**src/rtl/pulse_ts_pkg.sv**
```systemverilog
// Shared defaults and width helpers for the pulse timestamp capture path.
package pulse_ts_pkg;

    localparam int TS_WIDTH_DEF  = 32;
    localparam int DEPTH_DEF     = 8;
    localparam int CNT_WIDTH_DEF = 16;

    // Level must represent 0..DEPTH inclusive, hence one bit beyond the pointer width.
    function automatic int level_width(input int depth);
        return $clog2(depth) + 1;
    endfunction

endpackage

```
**src/rtl/sync_fifo.sv**
```systemverilog
// First-word-fall-through FIFO; a push while full is ignored unless a pop frees the slot.
module sync_fifo
    import pulse_ts_pkg::*;
#(
    parameter int WIDTH = TS_WIDTH_DEF,
    parameter int DEPTH = DEPTH_DEF
) (
    input  logic                          clk,
    input  logic                          rst,
    input  logic                          push,
    input  logic [WIDTH-1:0]              push_data,
    input  logic                          pop,
    output logic [WIDTH-1:0]              pop_data,
    output logic                          full,
    output logic                          empty,
    output logic [level_width(DEPTH)-1:0] level
);

    localparam int AW = $clog2(DEPTH);
    localparam int LW = level_width(DEPTH);

    logic [WIDTH-1:0] mem [DEPTH];
    logic [AW-1:0]    wr_ptr;
    logic [AW-1:0]    rd_ptr;
    logic [LW-1:0]    count;
    logic             do_push;
    logic             do_pop;

    assign empty   = (count == '0);
    assign full    = (count == LW'(DEPTH));
    assign do_pop  = pop & ~empty;
    assign do_push = push & (~full | do_pop);

    // Memory is cleared on reset so the head reads as zero straight out of reset.
    always_ff @(posedge clk or posedge rst) begin
        if (rst) begin
            for (int i = 0; i < DEPTH; i++) begin
                mem[i] <= '0;
            end
            wr_ptr <= '0;
            rd_ptr <= '0;
            count  <= '0;
        end else begin
            if (do_push) begin
                mem[wr_ptr] <= push_data;
                wr_ptr      <= wr_ptr + 1'b1;
            end
            if (do_pop) begin
                rd_ptr <= rd_ptr + 1'b1;
            end
            case ({do_push, do_pop})
                2'b10:   count <= count + 1'b1;
                2'b01:   count <= count - 1'b1;
                default: count <= count;
            endcase
        end
    end

    assign pop_data = mem[rd_ptr];
    assign level    = count;

endmodule

```
**src/rtl/pulse_timestamp_fifo.sv**
```systemverilog
// Timestamps rising edges of pulse_in against a free-running counter and streams them out,
// keeping a sticky overflow flag and a saturating count of timestamps lost to a full FIFO.
module pulse_timestamp_fifo
    import pulse_ts_pkg::*;
#(
    parameter int TS_WIDTH  = TS_WIDTH_DEF,
    parameter int DEPTH     = DEPTH_DEF,
    parameter int CNT_WIDTH = CNT_WIDTH_DEF
) (
    input  logic                          clk,
    input  logic                          rst,
    input  logic                          pulse_in,
    input  logic                          enable,
    input  logic                          ts_clear,
    output logic [TS_WIDTH-1:0]           ts_data,
    output logic                          ts_valid,
    input  logic                          ts_ready,
    output logic [level_width(DEPTH)-1:0] fifo_level,
    output logic                          overflow,
    output logic [CNT_WIDTH-1:0]          drop_count,
    input  logic                          overflow_clr
);

    logic [TS_WIDTH-1:0] ts_cnt;
    logic                pulse_d;
    logic                rise;
    logic                capture;
    logic                pop;
    logic                fifo_full;
    logic                fifo_empty;
    logic                drop;

    always_ff @(posedge clk or posedge rst) begin
        if (rst) begin
            ts_cnt <= '0;
        end else if (ts_clear) begin
            ts_cnt <= '0;
        end else begin
            ts_cnt <= ts_cnt + 1'b1;
        end
    end

    // pulse_d resets high so a pulse already asserted at reset release is not an edge.
    always_ff @(posedge clk or posedge rst) begin
        if (rst) begin
            pulse_d <= 1'b1;
        end else begin
            pulse_d <= pulse_in;
        end
    end

    assign rise     = pulse_in & ~pulse_d;
    assign capture  = rise & enable;
    assign ts_valid = ~fifo_empty;
    assign pop      = ts_valid & ts_ready;
    assign drop     = capture & fifo_full & ~pop;

    sync_fifo #(
        .WIDTH (TS_WIDTH),
        .DEPTH (DEPTH)
    ) u_fifo (
        .clk       (clk),
        .rst       (rst),
        .push      (capture),
        .push_data (ts_cnt),
        .pop       (pop),
        .pop_data  (ts_data),
        .full      (fifo_full),
        .empty     (fifo_empty),
        .level     (fifo_level)
    );

    // A drop in the same cycle as a clear wins, leaving a count of one.
    always_ff @(posedge clk or posedge rst) begin
        if (rst) begin
            overflow   <= 1'b0;
            drop_count <= '0;
        end else if (drop) begin
            overflow <= 1'b1;
            if (overflow_clr) begin
                drop_count <= CNT_WIDTH'(1);
            end else if (drop_count != '1) begin
                drop_count <= drop_count + 1'b1;
            end
        end else if (overflow_clr) begin
            overflow   <= 1'b0;
            drop_count <= '0;
        end
    end

endmodule

```
**config.mk**
```make
export PLATFORM = ihp-sg13g2
export DESIGN_NAME = pulse_timestamp_fifo
export DESIGN_NICKNAME = d
export VERILOG_FILES = /design/src/rtl/pulse_ts_pkg.sv /design/src/rtl/sync_fifo.sv /design/src/rtl/pulse_timestamp_fifo.sv
export SDC_FILE = /design/constraint.sdc
export NUM_CORES = 1
export LEC_CHECK = 0
export BUFFER_PORTS_ARGS = -buffer_cell sg13g2_buf_4
export CORE_MARGIN = 35
export CORE_UTILIZATION = 41
export DETAILED_ROUTE_END_ITERATION = 10
export PLACE_DENSITY = 0.57
export SETUP_SLACK_MARGIN = 0.5
export SYNTH_ARGS = -nofsm -noshare
export SYNTH_HDL_FRONTEND = slang
export SYNTH_HIERARCHICAL = 1
export SYNTH_SLANG_ARGS = --single-unit
```
**constraint.sdc**
```tcl
create_clock -name clk -period 14.13 [get_ports clk]
set_clock_uncertainty 0.2 [all_clocks]
set_input_delay 2.1195 -clock clk [delete_from_list [all_inputs] [get_ports clk]]
set_output_delay 2.1195 -clock clk [all_outputs]
set_load 0.005 [all_outputs]
```
==> metrics.md, run 1 <==
| Metric | Value |
|---|---|
| Seq/Total Area, Yosys | `57.1%` |
| Synthesized area | `27100 sq um` |
| Deepest clock path buffer count | `3` |
| Clk slew on worst S/H paths | `0.03 ns` |
| Yosys warns | `4` |
| Leak pwr | `2420 nW` |
| Slowest stage cell, crit path | `buf_1` |
| Vias in the first global route | `9435` |
| Hold Vio Cnt, Final | `0` |
| Diodes inserted | `0` |
| Crit share post-route | `33.0%` |
| Synth Register Bits | `316` |
| CTS resizes | `0` |
| NetSw | `0.427 mW` |
| Data arrival, critical path | `2.35 ns` |
| Setup crit start | `u_fifo/rd_ptr[0]` |
| Metal2 WL | `23800 microns` |
| Tapcells | `0` |
| Core Region | `65000 sq um` |
| First-pass GRT wire length | `70400 microns` |
| I/O pin cnt | `61` |
| Worst EP required | `11.81 ns` |
| Hold path start | `overflow` |
| Crit. End Element | `output pin` |
| Site Rows | `67` |
| Critical path cell sequence | `buf_1 -> buf_1 -> buf_1 -> buf_1 -> mux4_1 -> mux2_1 -> buf_4` |
| DIE WIDTH | `327 microns` |
| Max-fanout violation count | `0` |
| Maximum VDD drop | `0.00114 V` |
| Worst path max stage delay | `0.38 ns` |
| Metal3 wire len | `21700 microns` |
| Via-per-instance ratio | `6.95` |
| Initial antenna violation count | `0` |
| Internal power | `2.01 mW` |
| Nets | `1202` |
| Post-DP HPWL | `32600 microns` |
| CTS sink cnt | `316` |
| Worst skew pair latency | `0.31 ns` |
| Post-CTS Setup Bufs | `0` |
| Area grow syn2layout | `9.75%` |
| Total power | `2.44 mW` |
| Outcome | `complete, no violations` |
| H-Tree Level Count | `3` |
| Worst Path Buf+Inv | `5` |
| Sequential share of power | `53.2%` |
| Least-Margin Pin Slew | `0.673 ns` |
| Port Buffer Count | `60` |
| GPL Wtd Cong | `0.488` |
| Tmin final | `4.67 ns` |
| Rel. slew slack | `73.2%` |
| DRT iter0 DRCs | `270` |
| Largest net degree at the start of global routing | `9` |
| Clock power share | `29.3%` |
| Worst path most repeated cell | `buf_1` |
| Proportion of layout cells with a drive suffix above 1 | `9.55%` |
| Switching share of power | `17.5%` |
| P per Cell Area | `81.9 nW/um^2` |
| Cells after synthesis | `1034` |
| Die ar. | `107000 sq um` |
| Critical path class | `reg2out` |
| Max Slew Vio Count | `0` |
| # hold bufs at CTS | `0` |
| FF-to-FF Start | `u_fifo/level[0]` |
| Global Route Usage Sum | `5.57%` |
| CTS Root Buffer Type | `buf_8` |
| Unique masters post-synth | `34` |
| TritonRoute pass-1 iters | `4` |
| Top delay family on crit path | `buffers and inverters` |
| Syn Nets | `1041` |
| Routed wire length | `45600 microns` |
| Startpoint types | `flip-flop` |
| Via Count | `8303` |
| Design Area, Final | `29800 sq um` |
| Die H | `327 microns` |
| Avg Synthesized Cell Area | `26.2 sq um` |
| Achievable frequency | `214 MHz` |
| DR DRC count | `0` |
| Setup TNS | `0 ns` |
| Max-cap violations | `0` |
| Total gr overflow | `0` |
| RSZ-0062 raised after global routing | `false` |
| CTS tree | `done` |
| Final ANT Viol Nets | `0` |
| Finish-stage setup viols | `0` |
| Combinational share of power | `17.5%` |
| Worst Hold Class | `reg2reg` |
| Crit path max fanout | `8` |
| Avg WL per Cell | `38.2 microns` |
| Placed cell area | `27700 sq um` |
| Initial Utilization | `41.7%` |
| Metal4 WL post-DR | `92 microns` |
| TritonCTS Buffers | `49` |
power groups by stage:
stage	Sequential (mW)	Combinational [mW]	Clock (mW)
global route	1.30	0.450	0.751
CTS	1.30	0.433	0.722
detailed placement	1.31	0.432	0
floorplan	1.31	0.376	0
finish	1.30	0.426	0.715
global placement	1.31	0.432	0
worst paths after layout:
kind | slack (ns) | endpoint | cells past startpoint
setup / recovery | 9.46 | ts_data[12] | 7
hold / removal | 0.10 | overflow | 2
setup reg to reg | 11.30 | u_fifo/mem[241] | 9
hold reg to reg | 0.10 | overflow | 2
max in group asynchronous | 10.18 | u_fifo/mem[189] | 9
min in group asynchronous | 1.90 | pulse_d | 2
worst register-to-register path, stage delays in order, from the launching register on:
cell	delay, ns
dfrbpq_1	0.21
nor4_1	0.34
nor2b_1	0.27
nand3b_1	0.21
buf_1	0.17
nand3_1	0.21
buf_1	0.27
buf_1	0.31
buf_1	0.31
mux2_1	0.22
synthesized netlist by cell type:
library cell / count / area (sq um)
dfrbpq_1: 316 / 15500
mux2_1: 289 / 5240
mux4_1: 64 / 2440
buf_1: 57 / 414
nor2_1: 50 / 363
buf_8: 26 / 613
nand2_1: 23 / 167
xnor2_1: 20 / 290
nand4_1: 19 / 207
inv_1: 17 / 92.5
xor2_1: 17 / 247
nand3_1: 16 / 145
nor2b_1: 14 / 127
a21oi_1: 12 / 109
buf_4: 10 / 145
nor3_1: 10 / 90.7
buf_2: 8 / 72.6
and2_1: 7 / 63.5
o21ai_1: 7 / 63.5
and3_1: 6 / 76.2
and4_1: 6 / 87.1
nor4_1: 6 / 65.3
a22oi_1: 5 / 54.2
or3_1: 5 / 63.5
a21o_1: 4 / 50.8
a221oi_1: 3 / 43.5
buf_16: 3 / 136
nand2b_1: 3 / 27.2
nand3b_1: 3 / 38.1
nor4_2: 2 / 43.5
or2_1: 2 / 18.1
or4_1: 2 / 29.0
nor3_2: 1 / 16.3
or2_2: 1 / 10.9
layout make-up:
cell class	count	area, sq um
repair buffers	214	1990
flip-flops and latches	316	15500
inverters	17	92.5
fillers	3527	35300
clock inverters	1	10.9
multi-input cells	597	10200
clock buffers	49	2030
registers in the layout, summed over array words and instances, names as in the netlist:
signal and count:
u_fifo/level 4, ts_cnt 32, drop_count 16, pulse_d 1
u_fifo/rd_ptr 3, u_fifo/wr_ptr 3, overflow 1, u_fifo/mem 256
routing by layer:
metal	vias to the layer above	part of all wire (%)	track usage, %
Metal3	29	48	9.60
Metal4	0	0.20	0
Metal5	-	0	0
Metal2	3921	52	12.9
Metal1	4353	-	-
cells in the final DEF, fill, tap and decap left out, drive strengths merged:
| cell type | n |
|---|---|
| nand2b | 3 |
| mux2 | 289 |
| xnor2 | 20 |
| nand2 | 23 |
| nand3b | 3 |
| nor2 | 50 |
| dfrbpq | 316 |
| nor2b | 14 |
| nor4 | 8 |
| or2 | 3 |
| buf | 263 |
| a21o | 4 |
| o21ai | 7 |
| and4 | 6 |
| inv | 18 |
| nand3 | 16 |
| xor2 | 17 |
| nand4 | 19 |
| a22oi | 5 |
| a21oi | 12 |
| nor3 | 11 |
| and3 | 6 |
| or4 | 2 |
| or3 | 5 |
| mux4 | 64 |
| and2 | 7 |
| a221oi | 3 |
metrics by stage:
stage | hold WS [ns] | worst slack (ns) | cells | utilization, %
floorplan | 0.0766 | 7.11 | 1034 | -
global placement | 0.0868 | 9.57 | 1144 | 42.7
detailed placement | 0.0896 | 9.47 | 1144 | 42.7
CTS | 0.103 | 9.38 | 1194 | 45.8
global route | 0.119 | 9.27 | 1194 | 45.8
finish | 0.102 | 9.46 | 1194 | 45.8
kinds of logic after synthesis:
family                 after synthesis  synth area share (%)
multiplexers                       353                  28.3
XOR/XNOR                            37                  1.98
buffers and inverters              121                  5.43
AO/OA/AOI/OAI                       31                  1.18
flip-flops                         316                  57.1
AND/OR/NAND/NOR                    176                  6.04
Power figures use the tool's default switching activity.
==> inputs of run 2 (changes only) <==
- clock period: 14.13 -> 4.6 ns (I/O delays scaled with it)
==> run 2 against run 1 <==
Global-route usage down 0.068 points. Largest cell class unchanged. Critical endpoint is now ts_data[29]. Total power rose to 3.1 times the previous value. First-iteration DRC count down 2.2%. Clock power rose to 3.0 times the previous value.
==> metrics.md, run 2 (synthesis results as in run 1) <==
| Metric | Value |
|---|---|
| Hold path cells | `2 (unchanged)` |
| Finish-stage setup viols | `0 (unchanged)` |
| Port Buffer Count | `60 (unchanged)` |
| Vias in the first global route | `9505 (was 9435)` |
| Maximum VDD drop | `0.00413 V (was 0.00114 V)` |
| Crit path max fanout | `8 (unchanged)` |
| CTS sink cnt | `316 (unchanged)` |
| Total power | `7.48 mW (was 2.44 mW)` |
| Internal power | `6.17 mW (was 2.01 mW)` |
| Metal2 WL | `23900 microns (was 23800 microns)` |
| P per Cell Area | `251 nW/um^2 (was 81.9 nW/um^2)` |
| Max-fanout violation count | `0 (unchanged)` |
| Core Region | `65000 sq um (unchanged)` |
| Final ANT Viol Nets | `0 (unchanged)` |
| Setup crit start | `u_fifo/rd_ptr[1] (was u_fifo/rd_ptr[0])` |
| Clock power share | `29.2% (was 29.3%)` |
| Metal3 wire len | `21300 microns (was 21700 microns)` |
| # hold bufs at CTS | `0 (unchanged)` |
| DRT iter0 DRCs | `264 (was 270)` |
| Critical path cell sequence | `buf_2 -> buf_1 -> buf_1 -> mux4_1 -> mux2_1 -> buf_4 (was buf_1 -> buf_1 -> buf_1 -> buf_1 -> mux4_1 -> mux2_1 -> buf_4)` |
| Critical path class | `reg2out (unchanged)` |
| TritonRoute pass-1 iters | `4 (unchanged)` |
| Metal4 WL post-DR | `84 microns (was 92 microns)` |
| Hold Vio Cnt, Final | `0 (unchanged)` |
| Filler instances | `3553 (was 3527)` |
| CTS Root Buffer Type | `buf_8 (unchanged)` |
| I/O pin cnt | `61 (unchanged)` |
| Die H | `327 microns (unchanged)` |
| GPL Wtd Cong | `0.486 (was 0.488)` |
| Worst Hold Class | `reg2reg (unchanged)` |
| Placed cell area | `27800 sq um (was 27700 sq um)` |
| Achievable frequency | `339 MHz` |
| Startpoint types | `flip-flop (unchanged)` |
| RSZ-0062 raised after global routing | `false (unchanged)` |
| Hold Path End | `overflow (unchanged)` |
| Most frequent cells in the layout | `dfrbpq_1, mux2_1, buf_1 (unchanged)` |
| Setup TNS | `0 ns (unchanged)` |
| RR Endpoint | `u_fifo/mem[242] (was u_fifo/mem[241])` |
| Via Count | `8269 (was 8303)` |
| Tmin final | `2.95 ns` |
| Post-CTS Setup Bufs | `0 (unchanged)` |
| Hold path start | `overflow (unchanged)` |
| WHS | `0.0910 ns (was 0.102 ns)` |
| Outcome | `complete, no violations (unchanged)` |
| Clk slew on worst S/H paths | `0.02 ns (was 0.03 ns)` |
| Post-DP HPWL | `32700 microns (was 32600 microns)` |
| First-pass GRT wire length | `69900 microns (was 70400 microns)` |
| DR DRC count | `0 (unchanged)` |
| Avg WL per Cell | `37.9 microns (was 38.2 microns)` |
| NetSw | `1.30 mW (was 0.427 mW)` |
| Commonest non-fill, non-tap cell in the layout | `dfrbpq_1 (unchanged)` |
| Initial Utilization | `41.7% (unchanged)` |
| Least-Margin Pin Slew | `0.690 ns (was 0.673 ns)` |
| TritonCTS Buffers | `49 (unchanged)` |
| Max Slew Vio Count | `0 (unchanged)` |
| Max-cap violations | `0 (unchanged)` |
| R2R setup slack | `1.92 ns (was 11.30 ns)` |
| Leak pwr | `2410 nW (was 2420 nW)` |
| Worst path max stage delay | `0.36 ns (was 0.38 ns)` |
| Combinational share of power | `17.5% (about the same)` |
| Sequential share of power | `53.3% (was 53.2%)` |
| Tapcells | `0 (unchanged)` |
| Switching share of power | `17.4% (was 17.5%)` |
| Largest Register | `u_fifo/mem (unchanged)` |
| Slowest stage cell, crit path | `buf_1 (unchanged)` |
| Routed wire length | `45300 microns (was 45600 microns)` |
| Crit. End Element | `output pin (unchanged)` |
| Rel. slew slack | `72.5% (was 73.2%)` |
| Worst path most repeated cell | `buf_1 (unchanged)` |
| Max FFs per register | `256 (unchanged)` |
| Area grow syn2layout | `9.87% (was 9.75%)` |
| Die ar. | `107000 sq um (unchanged)` |
| FF-to-FF Start | `u_fifo/level[0] (unchanged)` |
| CTS resizes | `0 (unchanged)` |
| CTS tree | `done (unchanged)` |
| Nets | `1204 (was 1202)` |
| Site Rows | `67 (unchanged)` |
| Largest registers | `u_fifo/mem (256), ts_cnt (32), drop_count (16) (unchanged)` |
| DIE WIDTH | `327 microns (unchanged)` |
| Deepest clock path buffer count | `3 (unchanged)` |
| Data arrival, critical path | `2.06 ns (was 2.35 ns)` |
| Largest net degree at the start of global routing | `9 (unchanged)` |
| Proportion of layout cells with a drive suffix above 1 | `10.4% (was 9.55%)` |
| Global Route Usage Sum | `5.50% (was 5.57%)` |
| H-Tree Level Count | `3 (unchanged)` |
| Total gr overflow | `0 (unchanged)` |
| Worst skew pair latency | `0.30 ns (was 0.31 ns)` |
| Cells on worst reg2reg path | `8 (was 9)` |
| Crit share post-route | `64.2%` |
| Initial antenna violation count | `0 (unchanged)` |
| Via-per-instance ratio | `6.91 (was 6.95)` |
| Worst EP required | `3.71 ns (was 11.81 ns)` |
| Diodes inserted | `0 (unchanged)` |
| Design Area, Final | `29800 sq um (about the same)` |
## run 2: changes by cell type in the layout (fill, tap and decap cells not counted), sizes merged
cell  previous run  this run
buf            263       265
## run 2: through the flow
step	worst slack, ns	instances	utilization (%)
finish	1.65	1196	45.8
detailed placement	1.60	1146	42.7
global placement	1.67	1146	42.7
global route	1.47	1196	45.8
CTS	1.57	1196	45.8
floorplan	1.23	1034	-
## run 2: power by group through the flow
stage / clock network [mW] / logic [mW] / registers [mW]
floorplan: 0 / 1.15 / 3.99
detailed placement: 0 / 1.33 / 4.02
global route: 2.30 / 1.38 / 4.00
CTS: 2.21 / 1.33 / 3.99
global placement: 0 / 1.33 / 4.02
finish: 2.18 / 1.31 / 3.99
## run 2: critical path, delay by kind of cell, from the launching register on
family                 cells  cell delay, ns
flip-flops                 1            0.30
buffers and inverters      4            0.98
multiplexers               2            0.46
## run 2: worst max path at each step
stage | endpoint | slack, ns | cells past startpoint
after floorplan | u_fifo/level[0] | 1.23 | 1
after global placement | u_fifo/mem[209] | 1.67 | 8
after detailed placement | u_fifo/mem[29] | 1.60 | 8
after CTS | ts_data[19] | 1.57 | 6
after global routing | ts_data[19] | 1.47 | 6
final | ts_data[29] | 1.65 | 6
## run 2: area by class of cell
class / instances / area [sq um] / share of cell area [%]
flip-flops and latches: 316 / 15500 / 51.9
multi-input cells: 597 / 10200 / 34.1
clock buffers: 49 / 2030 / 6.80
repair buffers: 216 / 2020 / 6.77
inverters: 17 / 94.3 / 0.316
clock inverters: 1 / 10.9 / 0.0365
## run 2: metal layers
metal   GRT usage, %  part of all wire (%)  vias to the layer above
Metal3          9.48                    47                       22
Metal2          12.8                    53                     3868
Metal5             0                     0                        -
Metal1             -                     -                     4379
Metal4             0                  0.19                        0
